`config.mk`:
```
export PLATFORM = asap7
export DESIGN_NAME = regfile_wb_queue
export DESIGN_NICKNAME = d
export VERILOG_FILES = /design/src/rtl/regfile_wb_queue.sv
export SDC_FILE = /design/constraint.sdc
export NUM_CORES = 1
export LEC_CHECK = 0
export ABC_CLOCK_PERIOD_IN_PS = 760
export BUFFER_PORTS_ARGS = -buffer_cell BUFx3_ASAP7_75t_R
export CAP_MARGIN = 10
export CORE_MARGIN = 2
export CORE_UTILIZATION = 62
export CORNER = BC
export CTS_CLUSTER_SIZE = 20
export DETAILED_ROUTE_END_ITERATION = 16
export HOLD_SLACK_MARGIN = 2.0
export PLACE_DENSITY = 0.84
export SLEW_MARGIN = 20
export SYNTH_ARGS = -nofsm -noshare
export SYNTH_HDL_FRONTEND = slang
export SYNTH_SLANG_ARGS = --single-unit
```
`constraint.sdc`:
```
# times in ps, capacitances in fF
create_clock -name clk -period 760 [get_ports clk]
set_clock_uncertainty 5 [all_clocks]
set_input_delay 38 -clock clk [delete_from_list [all_inputs] [get_ports clk]]
set_output_delay 38 -clock clk [all_outputs]
set_load 1 [all_outputs]
```
`src/rtl/regfile_wb_queue.sv`:
```
`default_nettype none
// ============================================================================
//  Module   : regfile_wb_queue
//  Purpose  : In-order writeback queue feeding the register-file write port,
//             with optional pending-write forwarding (macro WB_FWD_EN).
//  Revision : 1.0 - initial release
// ============================================================================
module regfile_wb_queue #(
    parameter int DEPTH = 4,
    parameter int WIDTH = 64
) (
    input  logic                     clk,
    input  logic                     reset,
    input  logic                     mem_valid,
    output logic                     mem_ready,
    input  logic [4:0]               mem_rd,
    input  logic [WIDTH-1:0]         mem_data,
    input  logic                     alu_valid,
    output logic                     alu_ready,
    input  logic [4:0]               alu_rd,
    input  logic [WIDTH-1:0]         alu_data,
    output logic [4:0]               WriteRegister,
    output logic [WIDTH-1:0]         WriteData,
    output logic                     RegWrite,
    input  logic [4:0]               ReadRegister1,
    input  logic [4:0]               ReadRegister2,
    output logic                     fwd_hit1,
    output logic [WIDTH-1:0]         fwd_data1,
    output logic                     fwd_hit2,
    output logic [WIDTH-1:0]         fwd_data2,
    output logic [$clog2(DEPTH):0]   count,
    output logic                     empty,
    output logic                     full
);

    localparam int         c_pw       = $clog2(DEPTH);
    localparam int         c_cw       = c_pw + 1;
    localparam logic [4:0] c_zero_reg = 5'd31;

    logic [c_pw-1:0]  rptr_q, rptr_d, wptr_q, wptr_d;
    logic [c_cw-1:0]  count_q, count_d;
    logic [4:0]       rd_q   [DEPTH];
    logic [WIDTH-1:0] data_q [DEPTH];
    logic [4:0]       wreg_q, wreg_d;
    logic [WIDTH-1:0] wdata_q, wdata_d;
    logic             wen_q, wen_d;

    logic             w_mem_fire, w_alu_fire, w_mem_store, w_alu_store, w_pop;
    logic [1:0]       w_enq_n;
    logic [c_cw:0]    w_alu_occ;
    logic [c_pw-1:0]  w_alu_slot;

    // Readiness looks at occupancy before this edge's pop; the memory result is older and claims space first.
    assign mem_ready   = (count_q < c_cw'(DEPTH));
    assign w_mem_fire  = mem_valid & mem_ready;
    assign w_alu_occ   = {1'b0, count_q} + (c_cw+1)'(w_mem_fire);
    assign alu_ready   = (w_alu_occ < (c_cw+1)'(DEPTH));
    assign w_alu_fire  = alu_valid & alu_ready;

    assign w_mem_store = w_mem_fire & (mem_rd != c_zero_reg);
    assign w_alu_store = w_alu_fire & (alu_rd != c_zero_reg);
    assign w_enq_n     = {1'b0, w_mem_store} + {1'b0, w_alu_store};
    assign w_pop       = (count_q != '0);
    assign w_alu_slot  = w_mem_store ? (wptr_q + c_pw'(1)) : wptr_q;

    always_comb begin
        count_d = count_q + c_cw'(w_enq_n) - c_cw'(w_pop);
        wptr_d  = wptr_q + c_pw'(w_enq_n);
        rptr_d  = rptr_q + c_pw'(w_pop);
        wen_d   = w_pop;
        wreg_d  = wreg_q;
        wdata_d = wdata_q;
        if (w_pop) begin
            wreg_d  = rd_q[rptr_q];
            wdata_d = data_q[rptr_q];
        end
    end

    always_ff @(posedge clk or negedge reset) begin
        if (!reset) begin
            rptr_q  <= '0;
            wptr_q  <= '0;
            count_q <= '0;
            wen_q   <= 1'b0;
            wreg_q  <= '0;
            wdata_q <= '0;
        end else begin
            rptr_q  <= rptr_d;
            wptr_q  <= wptr_d;
            count_q <= count_d;
            wen_q   <= wen_d;
            wreg_q  <= wreg_d;
            wdata_q <= wdata_d;
        end
    end

    // Storage needs no reset: occupancy alone decides which slots are live.
    always_ff @(posedge clk) begin
        if (w_mem_store) begin
            rd_q[wptr_q]   <= mem_rd;
            data_q[wptr_q] <= mem_data;
        end
        if (w_alu_store) begin
            rd_q[w_alu_slot]   <= alu_rd;
            data_q[w_alu_slot] <= alu_data;
        end
    end

    assign WriteRegister = wreg_q;
    assign WriteData     = wdata_q;
    assign RegWrite      = wen_q;
    assign count         = count_q;
    assign empty         = (count_q == '0);
    assign full          = (count_q == c_cw'(DEPTH));

`ifdef WB_FWD_EN
    // Scan oldest to youngest so the youngest match wins; the output stage is the oldest pending write.
    function automatic logic [WIDTH:0] fwd_lookup(input logic [4:0] rr);
        logic             hit;
        logic [WIDTH-1:0] val;
        logic [c_pw-1:0]  idx;
        hit = 1'b0;
        val = '0;
        if (wen_q && (wreg_q == rr)) begin
            hit = 1'b1;
            val = wdata_q;
        end
        for (int i = 0; i < DEPTH; i++) begin
            idx = rptr_q + c_pw'(i);
            if ((c_cw'(i) < count_q) && (rd_q[idx] == rr)) begin
                hit = 1'b1;
                val = data_q[idx];
            end
        end
        if (rr == c_zero_reg) begin
            hit = 1'b0;
            val = '0;
        end
        return {hit, val};
    endfunction

    always_comb begin
        {fwd_hit1, fwd_data1} = fwd_lookup(ReadRegister1);
        {fwd_hit2, fwd_data2} = fwd_lookup(ReadRegister2);
    end
`else
    logic w_unused_rr;
    assign w_unused_rr = ^{ReadRegister1, ReadRegister2};
    assign fwd_hit1    = 1'b0;
    assign fwd_data1   = '0;
    assign fwd_hit2    = 1'b0;
    assign fwd_data2   = '0;
`endif

endmodule
`default_nettype wire

```
Word level (Yosys, flattened, before mapping)
Memory sizes are Yosys's and may differ from the RTL's. A register that Yosys moved wholly into a read port is not among the register bits.
Index checks and enable logic that the tools add are counted.
W data, S select, Z words.

cells by class
  $add $sub $neg = 7
  magnitude comparators = 2
  equality and inequality tests = 3
  mux-type cells = 5
  bitwise logic cells = 4
  reductions and logical operators = 4

operators by type and width
  cell                   count
  $ne A5 B5 Y1 const B   2
  $add A3 B1 Y4          1
  $and A1 B1 Y1          4
  $lt A4 B3 Y1 const B   1
  $mux W1                4
  $add A3 B2 Y3          1
  $eq A3 B3 Y1 const B   1
  $logic_not A3 Y1       1
  $lt A3 B3 Y1 const B   1
  $reduce_bool A3 Y1     1
  $sub A3 B1 Y3          1
  $add A1 B1 Y2          1
  $add A2 B1 Y2          1
  $add A2 B1 Y2 const B  1
  $add A2 B2 Y2          1
  $logic_not A1 Y1       2
  $mux W2                1

word-level totals
  bits in registers = 8
  memory bits (writable) = 276
  input port bits = 152
  output and inout port bits = 207
  memories = 2

memory list
  memory  words  bits a word  read ports  clocked after memory_dff  wr ports  line  source
  data_q  4      64           1           1                         2         43    logic [WIDTH-1:0] data_q [DEPTH];
  rd_q    4      5            1           1                         2         42    logic [4:0] rd_q [DEPTH];

Longest topological paths before layout
Gate-level depths: netlist of run 1.

  word-level depth = 9
  depth in mapped cells = 10

Least setup slack after synthesis of run 1
OpenSTA, ideal clock, no wires.

  path type = reg-to-reg
  from = register count_q[1] (netlist: count[1])
  to = register count_q[2] (netlist: count[2])
  setup time = 14.7 ps
  arrival = 254.7 ps
  required time = 740.3 ps
  slack = 485.6 ps
  cell stages (with the launch flop) = 11
  clock period less this slack = 274.4 ps
  cell sequence = DFFASRHQNx1 NOR2x1 AO221x1 BUFx3 BUFx2 BUFx2 OR3x1 AND2x2 FAx1 XNOR2x2 XNOR2x2

on the way
  longest elaborated chain between the ends = 9

RTL lines
  element                   line  source
  start: declaration        41    logic [c_cw-1:0] count_q, count_d;
  start signal: assignment  90    count_q <= count_d;
  $lt A3 B3 Y1              54    assign mem_ready = (count_q < c_cw'(DEPTH));
  $and A1 B1 Y1             55    assign w_mem_fire = mem_valid & mem_ready;
  $add A3 B1 Y4             56    assign w_alu_occ = {1'b0, count_q} + (c_cw+1)'(w_mem_fire);
  $lt A4 B3 Y1              57    assign alu_ready = (w_alu_occ < (c_cw+1)'(DEPTH));
  $and A1 B1 Y1             58    assign w_alu_fire = alu_valid & alu_ready;
  $and A1 B1 Y1             61    assign w_alu_store = w_alu_fire & (alu_rd != c_zero_reg);
  $add A1 B1 Y2             62    assign w_enq_n = {1'b0, w_mem_store} + {1'b0, w_alu_store};
  $add A3 B2 Y3             67    count_d = count_q + c_cw'(w_enq_n) - c_cw'(w_pop);
  $sub A3 B1 Y3 (*)         67
  via count_d[2]            41

The timed path passes the listed nets; every way through them passes the cells marked *.

==> impl_metrics.csv, run 1 <==
group,metric,value,unit
run_status,status,"finished, final reports clean",
route,ant_nets,0,
cts,cts_buffers,21,
placed_design,routabilityCongestion,0.557,
route,wl,7780,um
placed_design,placed_cell_area,295,um2
placed_design,dp_hpwl,4280,um
synth,synthArstFlopShare,0.218,
route,drc,0,
pwr,clkPwrFrac,0.110,
cts,cts_tree,"built",
grt,grt_pass1_vias,21639,
cts,clkSinkCount,353,
timing,setup_ws,294,ps
floorplan,chipHeight,25.5,um
run,cap_violations,0,
timing,setup_viol,0,
timing,tightestPinTransition,308,ps
route,drt_iter0_markers,819,
finish,design_area,331,um2
route,wl_per_cell,2.60,um
finish,finalNonFillerCells,2993,
finish,n_fill_cell,2255,
critical_path,path_cells,"NAND2x1 -> NOR3x2 -> AO21x2 -> BUFx16f -> BUFx16f -> BUFx3 -> AO21x1 -> OA21x2",
grt,grt_max_degree,140,
critical_path,end_kind,"flip-flop",
critical_path,cp.arrival,523,ps
floorplan,rows,79,
pwr,p_int,3.02,mW
critical_path,cp-start-kind,"flip-flop",
pwr,power.total,4.67,mW
finish,area_growth,15.2,%
route,via_per_inst,8.04,
finish,multi_input_comb_area,136,um2
synth,syn_area,287,um2
pwr,peakVddDrop,6.74,mV
critical_path,crit_buf_inv,3,
pwr,switching_share,0.353,
grt,grt_first_pass_wirelength,11600,um
timing,rsz0062_at_grt,"no",
floorplan,pin_count,359,
cts,ctsHtreeMaxLevel,1,
critical_path,cp_slowest_cell,"NOR3x2",
synth,synth_top_area_share,0.280,
timing,slew_headroom,0.0374,
timing,hold_viol,0,
timing,max_freq,2.15,GHz
placed_design,port-buffer-count,218,
floorplan,die_x,25.5,um
finish,regArea,110,um2
synth,synth-seq-cells,353,
critical_path,crit_path_max_fanout,58,
synth,synth.distinct_cells,33,
critical_path,crit_required,818,ps
finish,final_common_cell,"BUFx2",
floorplan,initial_utilization,0.629,
finish,final_cell_mix,"BUFx2 (377), INVx1 (348), OA21x2 (328)",
synth,yosysTopAreaCell,"DFFHQNx1",
critical_path,slowest_delay,62,ps
synth,synth_flop_cell,"DFFHQNx1",
pwr,p_per_area,14100,nW/um2
cts,cts_buffer_depth,3,
synth,postSynthCellCount,2345,
pwr,p_seq_frac,0.330,
cts,clockRootBuffer,"BUFx8",
route,first_pass_iters,6,
synth,yosys-top-cells-area,"DFFHQNx1 (28%), OA21x2 (12%), DFFASRHQNx1 (10%)",
timing,fin_crit_sh,0.613,
timing,period_needed,466,ps
finish,nNetsFinal,2974,
critical_path,crit_family,"compound AO/OA/AOI/OAI gates",
worst_hold_path,min_path_type,"primary input to flip-flop",
synth,avgSynthCellArea,0.123,um2
grt,gr-total-overflow,0,
synth,yosys_warnings,1,
critical_path,crit_type,"flip-flop to flip-flop",
cts,clk_latency,72,ps
timing,fin_tns_setup,0,ps
floorplan,die-area,652,um2
synth,yosysSeqAreaShare,0.381,
placed_design,dp_slack,240,ps
finish,diodes,0,
placed_design,place_inst,2587,
floorplan,design.core.area,457,um2
cts,clkTransAtPathRegs,16,ps
grt,grt_usage,0.136,
pwr,p_leak,185,nW
pwr,power.switching,1.64,mW
route,vias,24059,
cts,postCtsSetupBuffers,0,
timing,slew_violations,0,
finish,drive_gt1_frac,0.448,
critical_path,cpMostUsedCell,"BUFx16f",
pwr,combPwrFrac,0.560,
-- layout make-up --
type,count,share of cell area
tie cells,207,0.0273
clock inverters,1,0.000352
well taps,158,0.0139
flip-flops and latches,353,0.331
multi-input cells,1286,0.410
clock buffers,36,0.0223
inverters,351,0.0465
repair buffers,601,0.149
-- tightest hold or removal path, cell delays in order --
cell and delay, ps:
BUFx2 12, BUFx3 14, AND2x2 14, AO221x1 15
-- path summary, 6_finish.rpt --
| kind | depth (start not counted) | to | start | slack (ps) |
|---|---|---|---|---|
| min in group asynchronous | 5 | WriteData[24]$_DFFE_PN0P_ | reset | 10 |
| max | 8 | data_q[1][40]$_DFFE_PP_ | count[2]$_DFF_PN0_ | 294 |
| min reg2reg | 1 | WriteRegister[1]$_DFFE_PN0P_ | WriteRegister[1]$_DFFE_PN0P_ | 35 |
| max in group asynchronous | 5 | WriteData[48]$_DFFE_PN0P_ | reset | 679 |
| min | 4 | rd_q[0][0]$_DFFE_PP_ | alu_rd[0] | 2 |
| max reg2reg | 8 | data_q[1][40]$_DFFE_PP_ | count[2]$_DFF_PN0_ | 294 |
-- logic make-up (layout without fill, tap and decap cells) --
group	after synthesis	in the layout	share of synthesized area
flops	353	353	0.381
simple gates	501	501	0.168
xor+xnor	8	8	0.00446
compound gates	776	776	0.298
fa+ha+maj	1	1	0.000710
buf+inv	704	989	0.147
other cells	2	207	0.000304
-- power by group through the flow --
stage | clock, mW | sequential (mW) | combinational (mW)
after global routing | 0.529 | 1.55 | 2.71
after global placement | 0 | 1.56 | 2.38
after CTS | 0.509 | 1.54 | 2.55
final | 0.512 | 1.54 | 2.61
after detailed placement | 0 | 1.56 | 2.41
after floorplan | 0 | 1.54 | 2.13
-- timing repair --
action | 4_1_cts | 5_1_grt
hold buffers | 361 | 1
endpoints found under the hold margin | 311 | 1
gates resized for setup | 0 | 0
-- cells in the mapped netlist (25+ instances only) --
cell type	number
AND2x2	145
OR5x1	130
OA21x2	328
AO221x1	139
AO21x1	148
BUFx3	25
OR3x1	67
NAND2x1	137
INVx1	351
OA211x2	136
DFFASRHQNx1	77
DFFHQNx1	276
BUFx2	316
-- layer usage --
layer | routed length [um] | track usage | share of wire | vias to the layer above
M5 | 427 | 0.0453 | 0.055 | 4
M3 | 3800 | 0.284 | 0.49 | 2212
M2 | 2360 | 0.301 | 0.30 | 12702
M6 | 3 | 0 | 0.00039 | 0
M1 | - | - | - | 8758
M7 | 0 | 0 | 0 | -
M4 | 1190 | 0.0338 | 0.15 | 383
-- flip-flops by register name, summed over array words and instances, names as in the netlist --
register and count:
rd_q 20, wptr_q 2, count 3, RegWrite 1, rptr_q 2, data_q 256, WriteRegister 5, WriteData 64
-- metrics by stage --
step | util | hold slack [ps]
after floorplan | - | 16.1
after global placement | 0.645 | 34.3
after detailed placement | 0.645 | 34.2
after global routing | 0.724 | 2.11
after CTS | 0.719 | 2.30
final | 0.724 | 2.16
No activity file was read; power rests on OpenSTA's default activity.
==> inputs of run 2 (changes only) <==
--- a/config.mk
+++ b/config.mk
@@ -5,16 +5,17 @@
 export SDC_FILE = /design/constraint.sdc
 export NUM_CORES = 1
 export LEC_CHECK = 0
-export ABC_CLOCK_PERIOD_IN_PS = 760
+export ABC_AREA = 1
+export ABC_CLOCK_PERIOD_IN_PS = 390
 export BUFFER_PORTS_ARGS = -buffer_cell BUFx3_ASAP7_75t_R
 export CAP_MARGIN = 10
 export CORE_MARGIN = 2
-export CORE_UTILIZATION = 62
+export CORE_UTILIZATION = 53
 export CORNER = BC
 export CTS_CLUSTER_SIZE = 20
 export DETAILED_ROUTE_END_ITERATION = 16
 export HOLD_SLACK_MARGIN = 2.0
-export PLACE_DENSITY = 0.84
+export PLACE_DENSITY = 0.76
 export SLEW_MARGIN = 20
 export SYNTH_ARGS = -nofsm -noshare
 export SYNTH_HDL_FRONTEND = slang
==> constraint.sdc (replaced) <==
# times in ps, capacitances in fF
create_clock -name clk -period 390 [get_ports clk]
set_clock_uncertainty 5 [all_clocks]
set_input_delay 19.5 -clock clk [delete_from_list [all_inputs] [get_ports clk]]
set_output_delay 19.5 -clock clk [all_outputs]
set_load 1 [all_outputs]
==> run 2 against run 1 <==
Effect of this change: the run now ends with slew limit, setup timing unresolved; first-iteration DRC count shrank 48%; clock-buffer cell count unchanged; cell area increased by 23%; non-clock buffer count is 574 higher; via count grew 14%; combinational power grew 150%; worst hold slack hardly changed; critical endpoint is now data_q[0][49]$_DFFE_PP_.
==> impl_metrics.csv, run 2 <==
group,metric,value,unit
pwr,clkPwrFrac,0.099,
synth,synth-xor-area-share,0.00659,
timing,whs,2.17,ps
floorplan,initial_utilization,0.541,
synth,yosysSeqAreaShare,0.346,
synth,yosys_warnings,1,
timing,fin_crit_sh,1.07,
pwr,switching_share,0.392,
route,first_pass_iters,4,
floorplan,pin_count,359,
cts,postCtsSetupBuffers,0,
grt,grt_pass1_vias,24309,
synth,synth.most_common_cell,"INVx1",
pwr,p_leak,247,nW
worst_hold_path,holdPathEnd,"data_q[3][17]$_DFFE_PP_",
cts,cts.hold.buffers_added,600,
finish,largest_reg_flops,256,
pwr,power.switching,4.11,mW
worst_hold_path,worstHoldPathCells,6,
route,wl_per_cell,2.35,um
cts,cts_buffer_depth,3,
critical_path,crit_required,446,ps
critical_path,path_cells,"BUFx3 -> BUFx6f -> AND3x1 -> BUFx2 -> AOI21x1 -> BUFx2 -> NAND2x1 -> BUFx2",
placed_design,dp_hpwl,5100,um
critical_path,end_kind,"flip-flop",
synth,yosys-top-cells-area,"DFFHQNx1 (25%), OA21x2 (11%), AOI21x1 (10%)",
synth,avgSynthCellArea,0.121,um2
route,vias,27486,
finish,design_area,406,um2
synth,synth-adder-area-share,0.000645,
synth,synth_comb_area_leader,"compound AO/OA/AOI/OAI gates",
timing,hold_viol,0,
finish,largest-register,"data_q",
floorplan,design.core.area,585,um2
timing,period_needed,418,ps
synth,yosysTopAreaCell,"DFFHQNx1",
route,drc,0,
floorplan,die_x,28.4,um
critical_path,crit_type,"flip-flop to flip-flop",
finish,drive_gt1_frac,0.427,
grt,grt_usage,0.126,
critical_path,crit_family,"buffers and inverters",
pwr,combPwrFrac,0.623,
pwr,p_per_area,25800,nW/um2
critical_path,cp_slowest_cell,"DFFASRHQNx1",
run,cap_violations,0,
critical_path,crit_buf_inv,5,
grt,grt_max_degree,137,
synth,synthArstFlopShare,0.218,
critical_path,rr_endpoint,"data_q[0][49]$_DFFE_PP_",
cts,cts_resized,0,
timing,setup_ws,-28.0,ps
synth,synth_top_area_share,0.254,
pwr,p_int,6.36,mW
cts,clkTransAtPathRegs,20,ps
placed_design,place_inst,2954,
timing,setup_viol,25,
route,ant_nets,0,
synth,synth-seq-cells,353,
synth,synth_simple_gate_area_frac,0.233,
pwr,power.total,10.5,mW
worst_hold_path,min_path_type,"primary input to flip-flop",
critical_path,reg2reg_setup_slack,-28,ps
finish,area_growth,28.3,%
route,via_per_inst,7.06,
timing,slew_violations,111,
finish,final_cell_mix,"BUFx2 (916), INVx1 (356), OA21x2 (337)",
critical_path,timing.rr.start,"wptr_q[1]$_DFF_PN0_",
synth,postSynthCellCount,2622,
pwr,p_seq_frac,0.278,
timing,fin_tns_setup,-274,ps
synth,syn_area,317,um2
floorplan,chipHeight,28.4,um
cts,clockRootBuffer,"BUFx8",
critical_path,cpMostUsedCell,"BUFx2",
cts,cts_buffers,21,
finish,n_fill_cell,2843,
pwr,peakVddDrop,8.86,mV
cts,clk_latency,72,ps
critical_path,reg2regPathDepth,8,
placed_design,routabilityCongestion,0.562,
route,drt_iter0_markers,425,
floorplan,die-area,809,um2
finish,finalNonFillerCells,3895,
run_status,status,"finished, violations left",
cts,clkSinkCount,353,
floorplan,rows,89,
critical_path,cp-start-kind,"flip-flop",
critical_path,cp.arrival,474,ps
finish,final_common_cell,"BUFx2",
run_status,violations,"slew limit, setup timing",
placed_design,dp_slack,87.9,ps
synth,synth-compound-area-share,0.286,
placed_design,placed_cell_area,333,um2
worst_hold_path,min_from,"alu_data[17]",
synth,synth_flop_cell,"DFFHQNx1",
cts,cts_tree,"built",
grt,gr-total-overflow,0,
synth,ys_top_cells_by_count,"INVx1 (359), OA21x2 (337), NAND2x1 (312), BUFx2 (298), AOI21x1 (282)",
timing,slew_headroom,-0.524,
timing,tightestPinTransition,488,ps
synth,synth.distinct_cells,24,
placed_design,port-buffer-count,218,
route,wl,9160,um
critical_path,crit_path_max_fanout,119,
cts,ctsHtreeMaxLevel,1,
finish,diodes,0,
grt,grt_first_pass_wirelength,13200,um
finish,utilization,0.694,
timing,rsz0062_at_grt,"no",
timing,max_freq,2.39,GHz
finish,nNetsFinal,3855,
critical_path,slowest_delay,49,ps
==> run 2: cell count changes in the layout (fill, tap and decap cells not counted), moves of 131 or more <==
cell     change
BUFx2      +539
OAI21x1    +132
NAND2x1    +173
OA211x2    -132
AND3x1     +139
AO221x1    -138
AOI21x1    +276
NAND3x1    +131
AND2x2     -140
==> run 2: worst max path at each step <==
stage	from	end	cells past startpoint
after floorplan	count[1]$_DFF_PN0_	count[2]$_DFF_PN0_	10
after global placement	count[2]$_DFF_PN0_	data_q[2][36]$_DFFE_PP_	8
after detailed placement	count[2]$_DFF_PN0_	data_q[2][37]$_DFFE_PP_	8
after CTS	count[2]$_DFF_PN0_	data_q[2][40]$_DFFE_PP_	10
after global routing	wptr_q[1]$_DFF_PN0_	data_q[0][49]$_DFFE_PP_	8
final	wptr_q[1]$_DFF_PN0_	data_q[0][49]$_DFFE_PP_	8
==> run 2: tightest hold or removal path, cell delays in order <==
cell     delay (ps)
BUFx2            10
BUFx2            12
BUFx3            11
BUFx2            17
NAND3x1          15
AOI21x1           8
==> run 2: logic make-up (layout without fill, tap and decap cells) <==
family                   after synthesis  in the layout
flip-flops                           353            353
buffers and inverters                684           1574
AND/OR/NAND/NOR                      731            731
adder cells (fa/ha/maj)                1              1
XOR/XNOR                              13             13
other                                  2            207
AO/OA/AOI/OAI                        838            838
==> run 2: per-layer routing <==
| metal | vias up | wire length, um | global-route usage | part of all wire |
|---|---|---|---|---|
| M1 | 10258 | - | - | - |
| M7 | - | 0 | 0 | 0 |
| M2 | 14618 | 2850 | 0.273 | 0.31 |
| M6 | 0 | 1 | 0 | 0.00011 |
| M3 | 2290 | 4740 | 0.281 | 0.52 |
| M5 | 2 | 332 | 0.0257 | 0.036 |
| M4 | 318 | 1240 | 0.0282 | 0.14 |
==> run 2: area by class of cell <==
cell class | count | area, um2 | area share
timing repair buffer | 1175 | 91.3 | 0.225
sequential | 353 | 110 | 0.270
multi-input combinational | 1583 | 167 | 0.412
inverter | 361 | 15.9 | 0.0392
clock inverter | 2 | 0.190 | 0.000467
tie | 207 | 9.05 | 0.0223
clock buffer | 36 | 7.60 | 0.0187
tap | 178 | 5.19 | 0.0128
==> run 2: power by group through the flow <==
stage	Combinational, mW	Sequential, mW	Clock, mW
floorplan	4.75	2.93	0
global placement	5.50	2.95	0
detailed placement	5.56	2.95	0
CTS	6.16	2.91	1.03
global route	6.77	2.94	1.07
finish	6.52	2.91	1.03
==> inputs of run 3 (changes only) <==
--- a/config.mk
+++ b/config.mk
@@ -5,17 +5,17 @@
 export SDC_FILE = /design/constraint.sdc
 export NUM_CORES = 1
 export LEC_CHECK = 0
-export ABC_AREA = 1
 export ABC_CLOCK_PERIOD_IN_PS = 390
 export BUFFER_PORTS_ARGS = -buffer_cell BUFx3_ASAP7_75t_R
 export CAP_MARGIN = 10
 export CORE_MARGIN = 2
-export CORE_UTILIZATION = 53
+export CORE_UTILIZATION = 35
 export CORNER = BC
 export CTS_CLUSTER_SIZE = 20
 export DETAILED_ROUTE_END_ITERATION = 16
 export HOLD_SLACK_MARGIN = 2.0
-export PLACE_DENSITY = 0.76
+export PLACE_DENSITY = 0.54
+export SETUP_SLACK_MARGIN = 20.0
 export SLEW_MARGIN = 20
 export SYNTH_ARGS = -nofsm -noshare
 export SYNTH_HDL_FRONTEND = slang
==> run 3 against run 2 <==
Effect of this change: the flow now finishes without violations; via count shrank 10%; die area rose by 32%; cell area down 13%; power decreased by 9.5%; critical path type unchanged; critical endpoint is now rd_q[2][1]$_DFFE_PP_; largest power group unchanged.
==> impl_metrics.csv, run 3 (synthesis results as in run 1) <==
group,metric,value,unit
grt,grt_max_degree,132,
pwr,p_per_area,26800,nW/um2
floorplan,rows,105,
grt,grt_usage,0.0961,
route,wl_per_cell,2.67,um
run_status,status,"finished, final reports clean",
cts,clkSinkCount,353,
floorplan,chipHeight,32.7,um
critical_path,crit_path_max_fanout,40,
floorplan,die_x,32.7,um
critical_path,crit_required,447,ps
critical_path,cpMostUsedCell,"BUFx2",
finish,area_growth,23.1,%
timing,slew_headroom,0.361,
worst_hold_path,min_path_type,"primary input to flip-flop",
critical_path,end_kind,"flip-flop",
route,drt_iter0_markers,756,
route,ant_nets,0,
timing,setup_viol,0,
route,vias,24694,
cts,clockRootBuffer,"BUFx8",
cts,cts_buffers,22,
finish,largest-register,"data_q",
route,dr_wl_m3,4500,um
cts,ctsHtreeMaxLevel,1,
critical_path,cp.arrival,404,ps
route,wl_m4,803,um
timing,period_needed,347,ps
finish,drive_gt1_frac,0.494,
placed_design,dp_hpwl,5270,um
timing,rsz0062_at_grt,"no",
grt,grt_pass1_vias,22579,
finish,largest_reg_flops,256,
finish,design_area,354,um2
critical_path,cp_slowest_cell,"AND3x2",
finish,final_common_cell,"BUFx2",
run,cap_violations,0,
timing,tightestPinTransition,205,ps
route,via_per_inst,7.37,
cts,cts_buffer_depth,3,
critical_path,cp-start-kind,"flip-flop",
timing,fin_tns_setup,0,ps
cts,clk_latency,74,ps
pwr,p_leak,197,nW
timing,hold_viol,0,
grt,grt_first_pass_wirelength,13100,um
floorplan,die-area,1070,um2
timing,fin_crit_sh,0.889,
route,drc,0,
floorplan,design.core.area,810,um2
placed_design,placed_cell_area,302,um2
route,wl_m2,3370,um
critical_path,path_cells,"INVx3 -> AND3x2 -> BUFx6f -> AND2x2 -> BUFx2 -> AO221x1 -> BUFx2",
route,first_pass_iters,6,
finish,nNetsFinal,3225,
placed_design,routabilityCongestion,0.539,
placed_design,port-buffer-count,218,
floorplan,initial_utilization,0.355,
grt,gr-total-overflow,0,
critical_path,slowest_delay,84,ps
pwr,peakVddDrop,7.84,mV
cts,cts_tree,"built",
timing,slew_violations,0,
floorplan,pin_count,359,
finish,final_cell_mix,"BUFx2 (596), INVx1 (348), OA21x2 (328)",
route,wl,8960,um
timing,max_freq,2.88,GHz
critical_path,crit_type,"flip-flop to flip-flop",
finish,diodes,0,
timing,whs,2.51,ps
cts,clkTransAtPathRegs,17,ps
run 3: cell count changes in the layout (fill, tap and decap cells not counted), moves of 74 or more:
cell,delta
AO21x1,+74
NOR2x1,-128
AND3x1,-139
BUFx2,-320
NAND3x1,-131
NAND2x1,-173
OA211x2,+132
AOI21x1,-276
OAI21x1,-132
AND2x2,+140
AO221x1,+138
OR5x1,+130
run 3: repair_timing:
action                     in CTS  in global routing
hold buffers                  553                 34
setup buffers                   0                  0
setup endpoints to repair       0                  0
hold endpoints to repair      341                 34
run 3: worst paths after layout:
path | from | endpoint | slack [ps] | cells after the start
max in group asynchronous | reset | WriteData[43]$_DFFE_PN0P_ | 314 | 7
setup reg to reg | wptr_q[1]$_DFF_PN0_ | rd_q[2][1]$_DFFE_PP_ | 43 | 7
setup / recovery | wptr_q[1]$_DFF_PN0_ | rd_q[2][1]$_DFFE_PP_ | 43 | 7
hold / removal | mem_data[63] | data_q[0][63]$_DFFE_PP_ | 3 | 5
hold reg to reg | WriteRegister[3]$_DFFE_PN0P_ | WriteRegister[3]$_DFFE_PN0P_ | 35 | 1
min in group asynchronous | reset | WriteData[4]$_DFFE_PN0P_ | 14 | 7
run 3: final cells by class:
type | count | area [um2]
Inverter | 351 | 15.4
Tie cell | 207 | 9.05
Multi-Input combinational cell | 1286 | 136
Sequential cell | 353 | 110
Tap cell | 263 | 7.67
Timing Repair Buffer | 851 | 67.3
Fill cell | 4194 | 456
Clock inverter | 1 | 0.102
Clock buffer | 39 | 8.98
run 3: through the flow:
step	setup WS, ps	utilization	power, mW	cells
2_1_floorplan	116	-	7.15	2550
3_5_place_dp	68.6	0.372	7.86	2723
6_report	43.1	0.437	9.47	3351
5_1_grt	36.0	0.437	9.80	3351
3_3_place_gp	74.7	0.372	7.81	2723
4_1_cts	48.0	0.434	9.46	3316
run 3: power by group:
part / internal [mW] / switching, mW
clock: 0.631 / 0.516
sequential: 2.67 / 0.349
combinational: 2.85 / 2.46
run 3: worst max-delay path: cells and delay by family, from the launching register on:
| kind | cells | cell delay [ps] |
|---|---|---|
| AND/OR/NAND/NOR | 2 | 107 |
| buffers and inverters | 4 | 110 |
| flip-flops | 1 | 79 |
| AO/OA/AOI/OAI | 1 | 15 |
run 3: layer usage:
layer | part of all wire | vias to the layer above | GRT usage
M7 | 0 | - | 0
M5 | 0.032 | 0 | 0.0195
M2 | 0.38 | 13524 | 0.214
M3 | 0.50 | 1651 | 0.208
M6 | 0 | 0 | 0
M4 | 0.090 | 257 | 0.0199
M1 | - | 9262 | -
